The PDK used here is ASAP7 with modified .lib files: the timing, capacitance and power values were changed, while the .lef, .gds and wire RC files are unchanged. All results below are for the modified .lib, and differ from what the original PDK gives.

$ cat src/rtl/reg_bank_if.sv
// Operand/write-back bus between the datapath and the architectural register bank.
// The master drives write-back, claim, step and control requests; the slave returns state.
interface reg_bank_if #(
    parameter int WIDTH = 16
);
    logic               wr_en;
    logic [2:0]         wr_targ;
    logic [WIDTH-1:0]   wr_data;
    logic               step_en;
    logic               claim_en;
    logic [2:0]         claim_targ;
    logic [2:0]         rd_a_targ;
    logic [2:0]         rd_b_targ;
    logic               halt_req;
    logic               resume;
    logic [WIDTH-1:0]   pc;
    logic [6*WIDTH-1:0] reg_file;
    logic [7:0]         busy;
    logic               hazard;
    logic               halted;

    modport master (
        output wr_en, wr_targ, wr_data, step_en, claim_en, claim_targ,
               rd_a_targ, rd_b_targ, halt_req, resume,
        input  pc, reg_file, busy, hazard, halted
    );

    modport slave (
        input  wr_en, wr_targ, wr_data, step_en, claim_en, claim_targ,
               rd_a_targ, rd_b_targ, halt_req, resume,
        output pc, reg_file, busy, hazard, halted
    );
endinterface

$ cat src/rtl/reg_bank.sv
// PC + R2..R7 store with busy scoreboard and RUN/HALT FSM; writes visible one cycle after the edge.
// No backpressure: one write-back per cycle is always accepted; issue stalls on hazard.
module reg_bank #(
    parameter int               WIDTH    = 16,
    parameter logic [WIDTH-1:0] PC_RESET = '0
) (
    input  logic        clk,
    input  logic        rst_n,
    reg_bank_if.slave   bus
);
    typedef enum logic {ST_RUN, ST_HALT} state_t;

    state_t           r_state;
    state_t           w_state_nxt;
    logic [WIDTH-1:0] r_pc;
    logic [WIDTH-1:0] r_regs [2:7];
    logic [7:0]       r_busy;
    logic [7:0]       w_busy_nxt;
    logic             w_run;
    logic             w_pc_wr;

    assign w_run   = (r_state == ST_RUN);
    assign w_pc_wr = bus.wr_en && (bus.wr_targ == 3'd1);

    always_ff @(posedge clk or negedge rst_n) begin
        if (!rst_n) begin
            r_state <= ST_RUN;
        end else begin
            r_state <= w_state_nxt;
        end
    end

    // In RUN a halt request dominates; in HALT a resume dominates.
    always_comb begin
        w_state_nxt = r_state;
        case (r_state)
            ST_RUN:  if (bus.halt_req) w_state_nxt = ST_HALT;
            ST_HALT: if (bus.resume)   w_state_nxt = ST_RUN;
            default: w_state_nxt = ST_RUN;
        endcase
    end

    always_ff @(posedge clk or negedge rst_n) begin
        if (!rst_n) begin
            r_pc <= PC_RESET;
        end else if (w_pc_wr) begin
            r_pc <= bus.wr_data;
        end else if (bus.step_en && w_run) begin
            r_pc <= r_pc + 1'b1;
        end
    end

    always_ff @(posedge clk or negedge rst_n) begin
        if (!rst_n) begin
            for (int n = 2; n < 8; n++) begin
                r_regs[n] <= '0;
            end
        end else if (bus.wr_en) begin
            for (int n = 2; n < 8; n++) begin
                if (bus.wr_targ == 3'(n)) begin
                    r_regs[n] <= bus.wr_data;
                end
            end
        end
    end

    // A new claim outranks a retiring write to the same target.
    always_comb begin
        w_busy_nxt = r_busy;
        w_busy_nxt[0] = 1'b0;
        for (int n = 1; n < 8; n++) begin
            if (bus.claim_en && w_run && (bus.claim_targ == 3'(n))) begin
                w_busy_nxt[n] = 1'b1;
            end else if (bus.wr_en && (bus.wr_targ == 3'(n))) begin
                w_busy_nxt[n] = 1'b0;
            end
        end
    end

    always_ff @(posedge clk or negedge rst_n) begin
        if (!rst_n) begin
            r_busy <= '0;
        end else begin
            r_busy <= w_busy_nxt;
        end
    end

    assign bus.pc       = r_pc;
    assign bus.reg_file = {r_regs[2], r_regs[3], r_regs[4], r_regs[5], r_regs[6], r_regs[7]};
    assign bus.busy     = r_busy;
    assign bus.hazard   = r_busy[bus.rd_a_targ] | r_busy[bus.rd_b_targ];
    assign bus.halted   = (r_state == ST_HALT);
endmodule

$ cat src/flat_wrapper.sv
// flat-port wrapper written by rule: the top's interface ports become plain ports
module reg_bank_flat 
#(
    parameter int               WIDTH    = 16,
    parameter logic [WIDTH-1:0] PC_RESET = '0
)
  (clk, rst_n, bus_wr_en, bus_wr_targ, bus_wr_data, bus_step_en, bus_claim_en, bus_claim_targ, bus_rd_a_targ, bus_rd_b_targ, bus_halt_req, bus_resume, bus_pc, bus_reg_file, bus_busy, bus_hazard, bus_halted);
  reg_bank_if #(.WIDTH(WIDTH)) bus_i ();
  input  logic clk;
  input  logic rst_n;
  input wire logic [$bits(bus_i.wr_en)-1:0] bus_wr_en;
  input wire logic [$bits(bus_i.wr_targ)-1:0] bus_wr_targ;
  input wire logic [$bits(bus_i.wr_data)-1:0] bus_wr_data;
  input wire logic [$bits(bus_i.step_en)-1:0] bus_step_en;
  input wire logic [$bits(bus_i.claim_en)-1:0] bus_claim_en;
  input wire logic [$bits(bus_i.claim_targ)-1:0] bus_claim_targ;
  input wire logic [$bits(bus_i.rd_a_targ)-1:0] bus_rd_a_targ;
  input wire logic [$bits(bus_i.rd_b_targ)-1:0] bus_rd_b_targ;
  input wire logic [$bits(bus_i.halt_req)-1:0] bus_halt_req;
  input wire logic [$bits(bus_i.resume)-1:0] bus_resume;
  output wire logic [$bits(bus_i.pc)-1:0] bus_pc;
  output wire logic [$bits(bus_i.reg_file)-1:0] bus_reg_file;
  output wire logic [$bits(bus_i.busy)-1:0] bus_busy;
  output wire logic [$bits(bus_i.hazard)-1:0] bus_hazard;
  output wire logic [$bits(bus_i.halted)-1:0] bus_halted;
  assign bus_i.wr_en = bus_wr_en;
  assign bus_i.wr_targ = bus_wr_targ;
  assign bus_i.wr_data = bus_wr_data;
  assign bus_i.step_en = bus_step_en;
  assign bus_i.claim_en = bus_claim_en;
  assign bus_i.claim_targ = bus_claim_targ;
  assign bus_i.rd_a_targ = bus_rd_a_targ;
  assign bus_i.rd_b_targ = bus_rd_b_targ;
  assign bus_i.halt_req = bus_halt_req;
  assign bus_i.resume = bus_resume;
  assign bus_pc = bus_i.pc;
  assign bus_reg_file = bus_i.reg_file;
  assign bus_busy = bus_i.busy;
  assign bus_hazard = bus_i.hazard;
  assign bus_halted = bus_i.halted;
  reg_bank #(.WIDTH(WIDTH), .PC_RESET(PC_RESET)) u_core (.clk(clk), .rst_n(rst_n), .bus(bus_i));
endmodule
$ cat config.mk
export PLATFORM = asap7
export DESIGN_NAME = reg_bank_flat
export DESIGN_NICKNAME = d
export VERILOG_FILES = /design/src/rtl/reg_bank_if.sv /design/src/rtl/reg_bank.sv /design/src/flat_wrapper.sv
export SDC_FILE = /design/constraint.sdc
export NUM_CORES = 1
export LEC_CHECK = 0
export ABC_AREA = 1
export BC_NLDM_LIB_FILES = /design/modified/asap7sc7p5t_AO_RVT_FF_nldm_211120.lib /design/modified/asap7sc7p5t_INVBUF_RVT_FF_nldm_220122.lib /design/modified/asap7sc7p5t_OA_RVT_FF_nldm_211120.lib /design/modified/asap7sc7p5t_SIMPLE_RVT_FF_nldm_211120.lib /design/modified/asap7sc7p5t_SEQ_RVT_FF_nldm_220123.lib
export BUFFER_PORTS_ARGS = -buffer_cell BUFx2_ASAP7_75t_R
export CAP_MARGIN = 30
export CORE_UTILIZATION = 35
export CORNER = BC
export DETAILED_ROUTE_END_ITERATION = 8
export GPL_TIMING_DRIVEN = 0
export SLEW_MARGIN = 10
export SYNTH_ARGS = -nofsm -noshare
export SYNTH_HDL_FRONTEND = slang
export SYNTH_SLANG_ARGS = --single-unit
$ cat constraint.sdc
# times in ps, capacitances in fF
create_clock -name clk -period 160 [get_ports clk]
set_input_delay 24 -clock clk [delete_from_list [all_inputs] [get_ports clk]]
set_output_delay 24 -clock clk [all_outputs]
set_load 10 [all_outputs]
$ cat asap7_excerpts/config.mk
# Excerpt of asap7/config.mk
# The design's config.mk overrides what is set with ?=.
export DONT_USE_CELLS          = *x1p*_ASAP7* *xp*_ASAP7*
export DONT_USE_CELLS          += SDF* ICG*
export MIN_ROUTING_LAYER       ?= M2
export MIN_CLK_ROUTING_LAYER   ?= M4
export MAX_ROUTING_LAYER       ?= M7
$ cat asap7_excerpts/tech.lef
# Excerpt of asap7/lef/asap7_tech_1x_201209.lef
LAYER M2
  TYPE ROUTING ;
  DIRECTION HORIZONTAL ;
  WIDTH 0.018 ;
  PITCH 0.045 0.036 ;
END M2
LAYER M3
  TYPE ROUTING ;
  DIRECTION VERTICAL ;
  PITCH 0.036 ;
  WIDTH 0.018 ;
END M3
LAYER M4
  TYPE ROUTING ;
  DIRECTION HORIZONTAL ;
  PITCH 0.048 ;
  WIDTH 0.024 ;
END M4
LAYER M5
  TYPE ROUTING ;
  DIRECTION VERTICAL ;
  PITCH 0.048 ;
  WIDTH 0.024 ;
END M5
LAYER M6
  TYPE ROUTING ;
  DIRECTION HORIZONTAL ;
  PITCH 0.064 ;
  WIDTH 0.032 ;
END M6
LAYER M7
  TYPE ROUTING ;
  DIRECTION VERTICAL ;
  PITCH 0.064 ;
  WIDTH 0.032 ;
  TYPE ROUTING ;
  DIRECTION VERTICAL ;
END M7
# Excerpt of asap7/lef/asap7sc7p5t_28_R_1x_220121a.lef
SITE asap7sc7p5t
  CLASS CORE ;
  SIZE 0.054 BY 0.270 ;
END asap7sc7p5t
$ cat asap7_excerpts/setRC.tcl
# Excerpt of asap7/setRC.tcl
# Resistance in kohm and capacitance in fF, per um of wire. Final timing uses extracted values instead.
set_layer_rc -layer M2 -resistance 4.62311E-02 -capacitance 1.84542E-01
set_layer_rc -layer M3 -resistance 3.63251E-02 -capacitance 1.53955E-01
set_layer_rc -layer M4 -resistance 2.03083E-02 -capacitance 1.89434E-01
set_layer_rc -layer M5 -resistance 1.93005E-02 -capacitance 1.71593E-01
set_layer_rc -layer M6 -resistance 1.18619E-02 -capacitance 1.76146E-01
set_layer_rc -layer M7 -resistance 1.25311E-02 -capacitance 1.47030E-01
set_wire_rc -signal -resistance 3.23151E-02 -capacitance 1.73323E-01
set_wire_rc -clock -resistance 5.13971E-02 -capacitance 1.44549E-01
$ cat asap7_excerpts/modified/cells.lib
/* modified .lib (not the original values) */
/* An excerpt, not the whole library; the values are the modified ones that the flow read. It holds,
   for a selection of cell families, the type with the most instances after synthesis (run 1). Some
   cells of the worst setup path after synthesis (run 1) are included. Delay tables are given for
   some arcs of that path, cut to the rows and columns near its slews and loads. Further tables are
   examples, with their first few index points only. Units and nominal conditions, the same in each
   file, are given once. Other cells, attributes and tables are omitted. */
/* /design/modified/asap7sc7p5t_AO_RVT_FF_nldm_211120.lib (modified) */
library (asap7sc7p5t_AO_RVT_FF_nldm_211120) {
  delay_model : table_lookup;
  capacitive_load_unit (1,ff);
  leakage_power_unit : "1pW";
  time_unit : "1ps";
  voltage_unit : "1V";
  input_threshold_pct_fall : 50;
  input_threshold_pct_rise : 50;
  nom_voltage : 0.77;
  output_threshold_pct_fall : 50;
  output_threshold_pct_rise : 50;
  slew_lower_threshold_pct_fall : 10;
  slew_lower_threshold_pct_rise : 10;
  slew_upper_threshold_pct_fall : 90;
  slew_upper_threshold_pct_rise : 90;
  lu_table_template (delay_template_7x7_x1) {
    variable_1 : input_net_transition;
    variable_2 : total_output_net_capacitance;
  }
  power_lut_template (power_template_7x7_x1) {
    variable_1 : input_transition_time;
    variable_2 : total_output_net_capacitance;
  }
  cell (AO21x1_ASAP7_75t_R) {
    area : 0.08748;
    leakage_power () {
      value : 92.6771;
    }
    pin (Y) {
      direction : output;
      function : "(A1 * A2) + (B)";
      max_capacitance : 46.08;
      internal_power () {
        related_pin : "B";
        when : "(!A1 * !A2)";
        rise_power (power_template_7x7_x1) {
          index_1 ("5, 10, 20");
          index_2 ("0.72, 1.44, 2.88");
          values ( \
            "0.115844, 0.121293, 0.12602", \
            "0.110281, 0.114766, 0.119658", \
            "0.107024, 0.111089, 0.116256" \
          );
        }
      }
    }
    pin (A1) {
      direction : input;
      capacitance : 0.527007;
    }
    pin (A2) {
      direction : input;
      capacitance : 0.539047;
    }
    pin (B) {
      direction : input;
      capacitance : 0.539294;
    }
  }
  cell (AOI21x1_ASAP7_75t_R) {
    area : 0.11664;
    pin (Y) {
      direction : output;
      function : "(!A1 * !B) + (!A2 * !B)";
      max_capacitance : 23.04;
      timing () {
        related_pin : "A2";
        timing_sense : negative_unate;
        timing_type : combinational;
        cell_fall (delay_template_7x7_x1) {
          index_1 ("5, 10");
          index_2 ("0.36, 0.72, 1.44");
          values ( \
            "3.27818, 3.74681, 4.67345", \
            "3.77606, 4.29606, 5.27778" \
          );
        }
      }
    }
    pin (A1) {
      direction : input;
      capacitance : 1.05382;
    }
    pin (A2) {
      direction : input;
      capacitance : 0.926304;
    }
    pin (B) {
      direction : input;
      capacitance : 1.05538;
    }
  }
}
/* /design/modified/asap7sc7p5t_INVBUF_RVT_FF_nldm_220122.lib (modified) */
library (asap7sc7p5t_INVBUF_RVT_FF_nldm_211120) {
  lu_table_template (delay_template_7x7_x1) {
    variable_1 : input_net_transition;
    variable_2 : total_output_net_capacitance;
  }
  power_lut_template (power_template_7x7_x1) {
    variable_1 : input_transition_time;
    variable_2 : total_output_net_capacitance;
  }
  cell (BUFx2_ASAP7_75t_R) {
    area : 0.0729;
    leakage_power () {
      value : 134.817;
    }
    pin (Y) {
      direction : output;
      function : "A";
      max_capacitance : 92.16;
      timing () {
        related_pin : "A";
        timing_sense : positive_unate;
        timing_type : combinational;
        cell_rise (delay_template_7x7_x1) {
          index_1 ("5, 10");
          index_2 ("1.44, 2.88");
          values ( \
            "10.5231, 12.4196", \
            "11.7875, 13.6792" \
          );
        }
      }
    }
    pin (A) {
      direction : input;
      capacitance : 0.478945;
    }
  }
  cell (INVx1_ASAP7_75t_R) {
    area : 0.04374;
    leakage_power () {
      value : 37.1825;
    }
    pin (Y) {
      direction : output;
      function : "!A";
      max_capacitance : 46.08;
      timing () {
        related_pin : "A";
        timing_sense : negative_unate;
        timing_type : combinational;
        cell_rise (delay_template_7x7_x1) {
          index_1 ("5, 10, 20, 40, 80");
          index_2 ("0.72, 1.44, 2.88, 5.76, 11.52, 23.04");
          values ( \
            "3.24328, 4.47649, 6.89132, 11.6542, 21.1749, 40.2002", \
            "4.16623, 5.52662, 7.93057, 12.7183, 22.2198, 41.1902", \
            "5.47239, 7.2794, 10.1268, 14.9171, 24.3884, 43.3145", \
            "7.29704, 9.69331, 13.5076, 19.2834, 28.9048, 47.9066", \
            "9.80778, 13.0978, 18.1824, 25.9581, 37.6069, 56.6757" \
          );
        }
      }
      internal_power () {
        related_pin : "A";
        rise_power (power_template_7x7_x1) {
          index_1 ("5, 10");
          index_2 ("0.72, 1.44, 2.88");
          values ( \
            "0.19202, 0.197763, 0.202475", \
            "0.184883, 0.188339, 0.191837" \
          );
        }
      }
    }
    pin (A) {
      direction : input;
      capacitance : 0.717902;
    }
  }
}
/* /design/modified/asap7sc7p5t_OA_RVT_FF_nldm_211120.lib (modified) */
library (asap7sc7p5t_OA_RVT_FF_nldm_211120) {
  lu_table_template (delay_template_7x7_x1) {
    variable_1 : input_net_transition;
    variable_2 : total_output_net_capacitance;
  }
  cell (OA21x2_ASAP7_75t_R) {
    area : 0.10206;
    pin (Y) {
      direction : output;
      function : "(A1 * B) + (A2 * B)";
      max_capacitance : 92.16;
      timing () {
        related_pin : "A1";
        timing_sense : positive_unate;
        timing_type : combinational;
        cell_rise (delay_template_7x7_x1) {
          index_1 ("40, 80");
          index_2 ("1.44, 2.88, 5.76");
          values ( \
            "28.101, 31.1063, 36.2255", \
            "34.4804, 37.5265, 42.6013" \
          );
        }
      }
    }
    pin (A1) {
      direction : input;
      capacitance : 0.754396;
    }
    pin (A2) {
      direction : input;
      capacitance : 0.791158;
    }
    pin (B) {
      direction : input;
      capacitance : 0.776312;
    }
  }
  cell (OAI21x1_ASAP7_75t_R) {
    area : 0.11664;
    leakage_power () {
      value : 86.0801;
    }
    pin (Y) {
      direction : output;
      function : "(!A1 * !A2) + (!B)";
      max_capacitance : 46.08;
    }
    pin (A1) {
      direction : input;
      capacitance : 1.51184;
    }
    pin (A2) {
      direction : input;
      capacitance : 1.31628;
    }
    pin (B) {
      direction : input;
      capacitance : 1.68225;
    }
  }
}
/* /design/modified/asap7sc7p5t_SIMPLE_RVT_FF_nldm_211120.lib (modified) */
library (asap7sc7p5t_SIMPLE_RVT_FF_nldm_250407) {
  lu_table_template (delay_template_7x7) {
    variable_1 : input_net_transition;
    variable_2 : total_output_net_capacitance;
  }
  cell (AND3x1_ASAP7_75t_R) {
    area : 0.08748;
    cell_leakage_power : 99.3027;
    leakage_power () {
      value : 99.3027;
    }
    pin (Y) {
      direction : output;
      function : "(A * B * C)";
      max_capacitance : 46.08;
      timing () {
        related_pin : "A";
        timing_sense : positive_unate;
        timing_type : combinational;
        cell_rise (delay_template_7x7) {
          index_1 ("5, 10");
          index_2 ("0.72, 1.44, 2.88");
          values ( \
            "16.8361, 19.5724, 24.2448", \
            "18.1783, 20.8994, 25.5646" \
          );
        }
      }
    }
    pin (A) {
      direction : input;
      capacitance : 0.744787;
    }
    pin (B) {
      direction : input;
      capacitance : 0.69819;
    }
    pin (C) {
      direction : input;
      capacitance : 0.735775;
    }
  }
  cell (NAND2x1_ASAP7_75t_R) {
    area : 0.08748;
    cell_leakage_power : 120.488;
    leakage_power () {
      value : 120.488;
    }
    pin (Y) {
      direction : output;
      function : "(!A) + (!B)";
      max_capacitance : 46.08;
      timing () {
        related_pin : "A";
        timing_sense : negative_unate;
        timing_type : combinational;
        cell_rise (delay_template_7x7) {
          index_1 ("5, 10");
          index_2 ("5.76, 11.52");
          values ( \
            "21.0821, 36.1164", \
            "22.7708, 37.8231" \
          );
        }
      }
    }
    pin (A) {
      direction : input;
      capacitance : 1.17609;
    }
    pin (B) {
      direction : input;
      capacitance : 1.1778;
    }
  }
  cell (NOR2x1_ASAP7_75t_R) {
    area : 0.08748;
    cell_leakage_power : 68.3506;
    leakage_power () {
      value : 68.3506;
    }
    pin (Y) {
      direction : output;
      function : "(!A * !B)";
      max_capacitance : 46.08;
      timing () {
        related_pin : "A";
        timing_sense : negative_unate;
        timing_type : combinational;
        cell_rise (delay_template_7x7) {
          index_1 ("5, 10");
          index_2 ("0.72, 1.44");
          values ( \
            "6.58985, 8.42458", \
            "7.77353, 9.66682" \
          );
        }
      }
    }
    pin (A) {
      direction : input;
      capacitance : 1.29643;
    }
    pin (B) {
      direction : input;
      capacitance : 1.31399;
    }
  }
  cell (OR3x1_ASAP7_75t_R) {
    area : 0.08748;
    cell_leakage_power : 120.131;
    leakage_power () {
      value : 120.131;
    }
    pin (Y) {
      direction : output;
      function : "(A) + (B) + (C)";
      max_capacitance : 46.08;
      timing () {
        related_pin : "A";
        timing_sense : positive_unate;
        timing_type : combinational;
        cell_rise (delay_template_7x7) {
          index_1 ("5, 10, 20");
          index_2 ("0.72, 1.44");
          values ( \
            "8.88712, 10.7388", \
            "10.1391, 11.9931", \
            "11.8491, 13.7299" \
          );
        }
      }
    }
    pin (A) {
      direction : input;
      capacitance : 0.705991;
    }
    pin (B) {
      direction : input;
      capacitance : 0.662242;
    }
    pin (C) {
      direction : input;
      capacitance : 0.697969;
    }
  }
  cell (TIEHIx1_ASAP7_75t_R) {
    area : 0.04374;
    cell_leakage_power : 1.22808;
    leakage_power () {
      value : 1.22808;
    }
    pin (H) {
      direction : output;
      function : "1";
    }
  }
  cell (XOR2x2_ASAP7_75t_R) {
    area : 0.16038;
    cell_leakage_power : 146.68;
    leakage_power () {
      value : 146.68;
    }
    pin (Y) {
      direction : output;
      function : "(A * !B) + (!A * B)";
      max_capacitance : 92.16;
      timing () {
        related_pin : "A";
        timing_sense : non_unate;
        timing_type : combinational;
        cell_rise (delay_template_7x7) {
          index_1 ("5, 10, 20");
          index_2 ("1.44, 2.88");
          values ( \
            "22.7668, 25.3148", \
            "24.2129, 26.765", \
            "26.7281, 29.2823" \
          );
        }
      }
    }
    pin (A) {
      direction : input;
      capacitance : 1.10537;
    }
    pin (B) {
      direction : input;
      capacitance : 1.20073;
    }
  }
}
/* /design/modified/asap7sc7p5t_SEQ_RVT_FF_nldm_220123.lib (modified) */
library (asap7sc7p5t_SEQ_RVT_FF_nldm_220123) {
  lu_table_template (delay_template_7x7) {
    variable_1 : input_net_transition;
    variable_2 : total_output_net_capacitance;
  }
  power_lut_template (passive_power_template_7x1) {
    variable_1 : input_transition_time;
  }
  cell (DFFASRHQNx1_ASAP7_75t_R) {
    area : 0.37908;
    leakage_power () {
      value : 217.365;
    }
    pin (QN) {
      direction : output;
      function : "IQN";
      max_capacitance : 46.08;
      timing () {
        related_pin : "CLK";
        timing_sense : non_unate;
        timing_type : rising_edge;
        cell_fall (delay_template_7x7) {
          index_1 ("5, 10");
          index_2 ("1.44, 2.88");
          values ( \
            "48.1244, 55.6404", \
            "49.9537, 57.4705" \
          );
        }
      }
    }
    pin (CLK) {
      direction : input;
      capacitance : 0.503152;
      internal_power () {
        when : "(!D * !RESETN * !SETN * !QN)";
        rise_power (passive_power_template_7x1) {
          index_1 ("5, 10");
          values ( \
            "0.230805, 0.227465" \
          );
        }
      }
    }
    pin (D) {
      direction : input;
      capacitance : 0.623429;
    }
    pin (RESETN) {
      direction : input;
      capacitance : 0.802909;
    }
    pin (SETN) {
      direction : input;
      capacitance : 1.16446;
    }
    ff (IQN,IQNN) {
      clear : "!SETN";
      clocked_on : "CLK";
      next_state : "!D";
      preset : "!RESETN";
    }
  }
}
Results with the modified .lib:
* Cells and area after synthesis (run 1), for the excerpt's cell types
** Instances and area
- INVx1 :: count 171, area 7.480 µm²
- DFFASRHQNx1 :: count 120, area 45.490 µm²
- AO21x1 :: count 102, area 8.923 µm²
- AND3x1 :: count 78, area 6.823 µm²
- NOR2x1 :: count 54, area 4.724 µm²
- BUFx2 :: count 32, area 2.333 µm²
- AOI21x1 :: count 28, area 3.266 µm²
- NAND2x1 :: count 18, area 1.575 µm²
- XOR2x2 :: count 5, area 0.802 µm²
- OAI21x1 :: count 3, area 0.350 µm²
- OA21x2 :: count 3, area 0.306 µm²
- OR3x1 :: count 1, area 0.087 µm²
- TIEHIx1 :: count 1, area 0.044 µm²
- types not in the excerpt (14) :: count 62, area 8.194 µm²
- total :: count 678, area 90.396 µm²

* Cell delays on the worst setup path before layout (run 1)
Ideal clock, no wire load.
** Launch
- Path type :: register to output
- Launch clock arrival :: 0.0 ps
** Arcs
- DFFASRHQNx1 :: pins CLK -> QN, edge in and out rise -> fall, input slew 0.0 ps, fanout 2, output load 1.77 fF, arc delay 48.0 ps
- INVx1 :: pins A -> Y, edge in and out fall -> rise, input slew 24.8 ps, fanout 3, output load 11.78 fF, arc delay 25.9 ps
- OA21x2 :: pins A1 -> Y, edge in and out rise -> rise, input slew 45.5 ps, fanout 1, output load 0.93 fF, arc delay 27.9 ps
- AOI21x1 :: pins A2 -> Y, edge in and out rise -> fall, input slew 9.5 ps, fanout 1, output load 0.72 fF, arc delay 4.2 ps
- INVx1 :: pins A -> Y, edge in and out fall -> rise, input slew 6.4 ps, fanout 1, output load 0.93 fF, arc delay 3.9 ps
- AOI21x1 :: pins A2 -> Y, edge in and out rise -> fall, input slew 4.9 ps, fanout 1, output load 1.14 fF, arc delay 4.3 ps
- NAND2x1 :: pins A -> Y, edge in and out fall -> rise, input slew 6.4 ps, fanout 1, output load 10.00 fF, arc delay 32.6 ps
** End of the path
- Arrival time :: 146.8 ps
- Data required time :: 136.0 ps
- Setup slack :: -10.8 ps

Results with the modified .lib:
==> results.ini, run 1 <==
[sta]
final.setup.worst_slack_ps=-25.52
setup_repair_after_global_routing_missed_its_margin=true
fmaxAchievable_mhz=5390
slew-limit-headroom=0.7358
tightestPinTransition_ps=84.53
holdWs_ps=1.605
final-hold-violation-count=0
post-route-min-period_ps=185.5
slew_violations=0
final_period_utilization=1.159
clock_skew_ps=2.631
setup-violations-final=4
final.setup.tns_ps=-27.34

[detailed_routing]
vias_per_cell=5.980
drc=0
route.m4.wl_microns=212
via_count=7020
totalWireLength_microns=2331
drt-m2-wl_microns=884
dr.pass1.iters=4
top_layer_used=M5
number_of_violations_reported_at_the_end_of_detailed_routing_iteration_0=117
detail_route.wl_per_cell_microns=1.986
m3WireLength_microns=1139
drtAntennaViolNets=0

[floorplan]
die_w_microns=18.07
placement_rows=59
core_area_sq_um=255.5
boundary_pins=157
start_util=0.3538
die-height_microns=18.07
floorplan.die_area_sq_um=326.5

[clocking]
clk_latency_ps=46
cts_tree=built
htree_num_levels=4
cts_num_sinks=120
inserted_clock_buffers=17
root_buffer=BUFx4_ASAP7_75t_R
cts.clk_slew.worst_paths_ps=8
clk_path_buf_depth=2

[synth]
synth_area_sq_um=90.40
netlist_top_cells_area=DFFASRHQNx1_ASAP7_75t_R 50%, AO21x1_ASAP7_75t_R 9.9%, INVx1_ASAP7_75t_R 8.3%
gate_count_after_technology_mapping=678
seq_area_frac_synth=0.5032
ys_seq_elements=120
synth_largest_area_cell=DFFASRHQNx1_ASAP7_75t_R
avgSynthCellArea_sq_um=0.1333
ys.warnings.count=1
synth_xor_area_frac=0.008871
netlist-cell-type-count=27
adder_and_majority_gate_portion_of_the_synthesized_area=0
largest_family_of_logic_cells_by_synthesized_area=compound AO/OA/AOI/OAI gates
yosysTopAreaCellShare=0.5032
synth_compound_area_frac=0.1844
synthSimpleGateAreaFrac=0.1673

[finish]
layout.core_utilization=0.4821
nNetsFinal=1079
diode_count=0
finish.instance_area_sq_um=123.2
layout_area_overhead_pct=36.26
fraction_of_layout_cells_with_a_size_suffix_above_1=0.3324

[setup_path]
worstPathArrival_ps=162
r2r_start=u_core.bus.pc[0]
timing.critical_path.from_type=flop
setup.worst_path.start=u_core.bus.busy[7]
path_delay_family=flip-flops
crit_path_cell_trace=INVx1 -> OA21x2 -> AOI22x1 -> INVx1 -> AOI21x1 -> NAND2x2 -> BUFx6f
critical_path_required_ps=136
master_of_the_slowest_instance_on_the_critical_path=DFFASRHQNx1_ASAP7_75t_R
highest_fanout_seen_on_the_critical_path=2
crit_type=reg -> out
cp_common_cell=INVx1_ASAP7_75t_R
path_buf_inv=3
max_stage_delay_ps=51
end_kind=output port

[flow_run]
max_cap_viol_count=0

[run_status]
outcome=finished, violations left
violations_in_the_final_reports=setup timing

[power]
total_power_mw=4.781
worst_ir_drop_vdd_mv=10.22
power_per_cell_area_nw_per_um2=38810
total_leakage_power_nw=80.60

[place]
postPlaceCellArea_sq_um=109.8
routabilityCongestion=0.5448
portBuffers=138
detailed_place_hpwl_microns=1710

[global_route]
grt_first_pass_wirelength_microns=3483
pin_count_of_the_biggest_net_entering_global_routing=52
track_usage=0.08661
number_of_global_route_vias_before_repair=6519
grt_remaining_overflow=0

[min_path]
worstHoldStart=bus_wr_data[14]
worst_hold_path_type=in -> reg

## through the flow
stage	setup WS (ps)	instances
final	-25.52	1174
after global routing	-33.46	1174
after CTS	-26.44	1153
after detailed placement	-14.17	1055
after global placement	-12.66	1053
after floorplan	-3.119	797
## report_power, final
part / switching [mW] / internal (mW) / leakage (nW) / total (mW)
registers: 0.129 / 0.890 / 15.5 / 1.02
logic: 1.63 / 0.936 / 58.9 / 2.56
clock network: 0.459 / 0.739 / 6.18 / 1.20
total: 2.22 / 2.57 / 80.6 / 4.78
## worst reg2reg max path: stages, from the launching register on
cell and delay (ps):
DFFASRHQNx1_ASAP7_75t_R 48, BUFx3_ASAP7_75t_R 15, NOR2x2_ASAP7_75t_R 13, NAND2x2_ASAP7_75t_R 14, BUFx6f_ASAP7_75t_R 14, NOR2x2_ASAP7_75t_R 9, XOR2x2_ASAP7_75t_R 24, AOI21x1_ASAP7_75t_R 4
INVx1_ASAP7_75t_R 4
## final cells by class
class,instances,area (sq um)
multi-input cells,329,33.05
flip-flops and latches,120,45.49
clock buffers,22,3.966
clock inverters,9,0.6124
tie cells,121,5.293
plain buffers,49,4.403
repair buffers,228,19.01
inverters,178,7.902
fillers,1409,132.3
well taps,118,3.441
## synthesized netlist by cell type, drive strengths merged
cell,instances
AND2,5
AND3,78
AO21,102
AO221,1
AO31,5
AOI21,28
AOI22,13
AOI221,3
BUF,49
DFFASRHQN,120
INV,178
NAND2,21
NAND3,1
NOR2,60
OA21,3
OAI21,3
OR3,1
TIEHI,1
TIELO,1
XOR2,5
## path summary, 6_finish.rpt
kind                                      endpoint  slack, ps  depth (start not counted)
min in group asynchronous         u_core.bus.pc[9]          4                          5
setup / recovery                        bus_hazard        -26                          7
setup reg to reg                  u_core.bus.pc[6]         -1                          8
hold / removal             u_core.bus.reg_file[62]          2                          3
hold reg to reg            u_core.bus.reg_file[35]         44                          2
max in group asynchronous  u_core.bus.reg_file[56]        100                          6
## logic make-up after synthesis
family | Yosys count
flops | 120
xor+xnor | 5
simple gates | 166
buf+inv | 227
compound gates | 158
other cells | 2
## metal layers
| metal | track usage | vias up |
|---|---|---|
| M7 | 0 | - |
| M6 | 0 | 0 |
| M5 | 0.02790 | 0 |
| M4 | 0.02529 | 107 |
| M3 | 0.1725 | 419 |
| M2 | 0.1997 | 3804 |
| M1 | - | 2690 |
## state kept, by name (all words and copies together) (netlist names)
signal               cells
u_core.bus.busy          7
u_core.bus.halted        1
u_core.bus.pc           16
u_core.bus.reg_file     96
## timing repair
action,4_1_cts,5_1_grt
gates resized for setup,17,36
gates cloned,0,0
setup buffers,26,18
hold buffers,41,3
setup endpoints to repair,31,33
pin swaps,4,6
hold endpoints to repair,86,4
## layout by cell type (no fill, tap or decap), types with 7 or more instances in the layout
master / instances
AND3x1_ASAP7_75t_R: 78
BUFx4f_ASAP7_75t_R: 9
BUFx3_ASAP7_75t_R: 57
AOI21x1_ASAP7_75t_R: 28
NAND2x1_ASAP7_75t_R: 14
BUFx2_ASAP7_75t_R: 190
AOI22x1_ASAP7_75t_R: 13
BUFx6f_ASAP7_75t_R: 20
NOR2x2_ASAP7_75t_R: 10
NOR2x1_ASAP7_75t_R: 50
INVx1_ASAP7_75t_R: 170
TIEHIx1_ASAP7_75t_R: 120
INVx2_ASAP7_75t_R: 12
AO21x1_ASAP7_75t_R: 102
BUFx10_ASAP7_75t_R: 16
DFFASRHQNx1_ASAP7_75t_R: 120
NAND2x2_ASAP7_75t_R: 7
Power figures use the tool's default switching activity.
==> inputs of run 2 (changes only) <==
- CELL_PAD_IN_SITES_DETAIL_PLACEMENT: default -> 0
- CELL_PAD_IN_SITES_GLOBAL_PLACEMENT: default -> 1
- PLACE_DENSITY_LB_ADDON: default -> 0.1
Results with the modified .lib:
==> run 2 against run 1 <==
Net effect: the run still ends with setup timing unresolved; critical path depth stayed put; clock power hardly changed; worst setup slack worse by 2.0 ps; clock skew is 1.1 ps higher; wire length is 0.73% higher; sequential cell count stayed put; non-clock buffer count is 4 lower; fmax is 1.0% lower; combinational power hardly changed; critical path type unchanged.
==> results.ini, run 2 (same netlist as run 1, synthesis figures left out) <==
[detailed_routing]
totalWireLength_microns=2348  ; +0.73%
detail_route.wl_per_cell_microns=2.005  ; +0.99%
vias_per_cell=5.966  ; -0.23%
dr.pass1.iters=3  ; -1
drtAntennaViolNets=0  ; unchanged
number_of_violations_reported_at_the_end_of_detailed_routing_iteration_0=136  ; +16%
via_count=6986  ; -0.48%
drc=0  ; unchanged

[sta]
final_period_utilization=1.172  ; +0.01224
setup-violations-final=1  ; -3
setup_repair_after_global_routing_missed_its_margin=true
slew_violations=0  ; unchanged
slew-limit-headroom=0.6843  ; -0.05153
post-route-min-period_ps=187.5  ; +1.958 ps
clock_skew_ps=3.710  ; +1.079 ps
final.setup.worst_slack_ps=-27.47  ; -1.958 ps
holdWs_ps=1.020  ; -0.5846 ps
tightestPinTransition_ps=101.0  ; +16.49 ps
fmaxAchievable_mhz=5334  ; -1.0%
final-hold-violation-count=0  ; unchanged

[clocking]
clk_path_buf_depth=2  ; unchanged
inserted_clock_buffers=17  ; unchanged
htree_num_levels=4  ; unchanged
cts_tree=built
cts_num_sinks=120  ; unchanged
root_buffer=BUFx4_ASAP7_75t_R
cts.clk_slew.worst_paths_ps=10  ; +2 ps
clk_latency_ps=47  ; about the same

[min_path]
min_to=u_core.bus.pc[11]
worstHoldStart=bus_wr_data[11]
worst_hold_path_type=in -> reg
timing.hold.worst_path_depth=6  ; +3

[floorplan]
start_util=0.3538  ; unchanged
die_w_microns=18.07  ; unchanged
core_area_sq_um=255.5  ; unchanged
floorplan.die_area_sq_um=326.5  ; unchanged
placement_rows=59  ; unchanged
die-height_microns=18.07  ; unchanged
boundary_pins=157  ; unchanged

[place]
portBuffers=138  ; unchanged
detailed_place_hpwl_microns=1719  ; +0.56%
post_placement_worst_setup_slack_ps=-15.50  ; -1.328 ps
routabilityCongestion=0.5468  ; +0.37%
placed_cells=1055  ; unchanged

[power]
total_leakage_power_nw=79.21  ; -1.7%
total_power_mw=4.752  ; -0.60%
worst_ir_drop_vdd_mv=10.98  ; +7.5%
power_per_cell_area_nw_per_um2=38700  ; -0.28%

[run_status]
outcome=finished, violations left
violations_in_the_final_reports=setup timing

[setup_path]
crit_type=reg -> out
timing.rr.end=u_core.bus.pc[6]
end_kind=output port
critical_path_required_ps=136  ; about the same
worstPathArrival_ps=163  ; +2 ps
r2r_cells=7  ; -1
highest_fanout_seen_on_the_critical_path=2  ; unchanged
timing.critical_path.from_type=flop
r2r_start=u_core.bus.pc[0]
ff2ff_setup_slack_ps=3  ; +4 ps

[finish]
stdcell_count=1171  ; -0.26%
largest_reg_flops=96  ; unchanged
nNetsFinal=1075  ; -0.37%
layout_area_overhead_pct=35.82
fraction_of_layout_cells_with_a_size_suffix_above_1=0.3314  ; -0.0009524
diode_count=0  ; unchanged
most-common-layout-cells=194 x BUFx2_ASAP7_75t_R, 169 x INVx1_ASAP7_75t_R, 120 x DFFASRHQNx1_ASAP7_75t_R, 120 x TIEHIx1_ASAP7_75t_R, 102 x AO21x1_ASAP7_75t_R
layout.cells.most_common=BUFx2_ASAP7_75t_R

[global_route]
pin_count_of_the_biggest_net_entering_global_routing=59  ; +13%
track_usage=0.08866  ; +0.002046
grt_first_pass_wirelength_microns=3568  ; +2.4%
number_of_global_route_vias_before_repair=6478  ; -0.63%
grt_remaining_overflow=0  ; unchanged

[flow_run]
max_cap_viol_count=0  ; unchanged

run 2: critical path, stage by stage (launching register included):
cell,delay [ps]
DFFASRHQNx1_ASAP7_75t_R,52
INVx1_ASAP7_75t_R,8
OA21x2_ASAP7_75t_R,19
AOI22x1_ASAP7_75t_R,4
INVx1_ASAP7_75t_R,5
AOI21x1_ASAP7_75t_R,6
NAND2x2_ASAP7_75t_R,9
BUFx6f_ASAP7_75t_R,13
run 2: timing repair:
item	CTS	global route
pin swaps	4	6
endpoints found under the setup margin	32	33
hold endpoints to repair	117	3
setup buffers	22	15
resized for setup	21	38
hold buffers	46	2
run 2: report_power, final:
group / switching [mW] / internal (mW)
logic: 1.62 / 0.908
registers: 0.126 / 0.890
clock network: 0.495 / 0.715
total: 2.24 / 2.51
run 2: routing by layer:
metal / wire, microns / part of all wire / up-vias / global-route usage
M1: - / - / 2683 / -
M2: 969 / 0.41 / 3852 / 0.2137
M3: 1121 / 0.48 / 349 / 0.1718
M4: 172 / 0.073 / 102 / 0.02457
M5: 85 / 0.036 / 0 / 0.02603
M6: 0 / 0 / 0 / 0
M7: 0 / 0 / - / 0
run 2: through the flow:
stage / util / TNS (ps) / instance area, sq um
after floorplan: - / -8.186 / 95.66
after global placement: 0.4273 / -85.89 / 109.2
after detailed placement: 0.4298 / -95.89 / 109.8
after CTS: 0.4706 / -29.44 / 120.2
after global routing: 0.4806 / -46.45 / 122.8
final: 0.4806 / -27.47 / 122.8
run 2: how the worst max path moves through the flow:
stage,endpoint,slack [ps],from,cells past startpoint
floorplan,u_core.bus.pc[8],-3,u_core.bus.pc[1],5
global placement,u_core.bus.pc[8],-15,u_core.bus.pc[1],5
detailed placement,u_core.bus.pc[8],-15,u_core.bus.pc[1],5
CTS,bus_hazard,-28,u_core.bus.busy[7],7
global route,bus_hazard,-34,u_core.bus.busy[7],7
finish,bus_hazard,-27,u_core.bus.busy[7],7
run 2: final cells by class:
cell class	instances	area [sq um]
fill	1480	132.7
sequential	120	45.49
multi-input combinational	329	33.05
timing repair buffer	224	18.57
inverter	178	7.917
tie	121	5.293
buffer	49	4.403
clock buffer	20	3.718
tap	118	3.441
clock inverter	12	0.8894
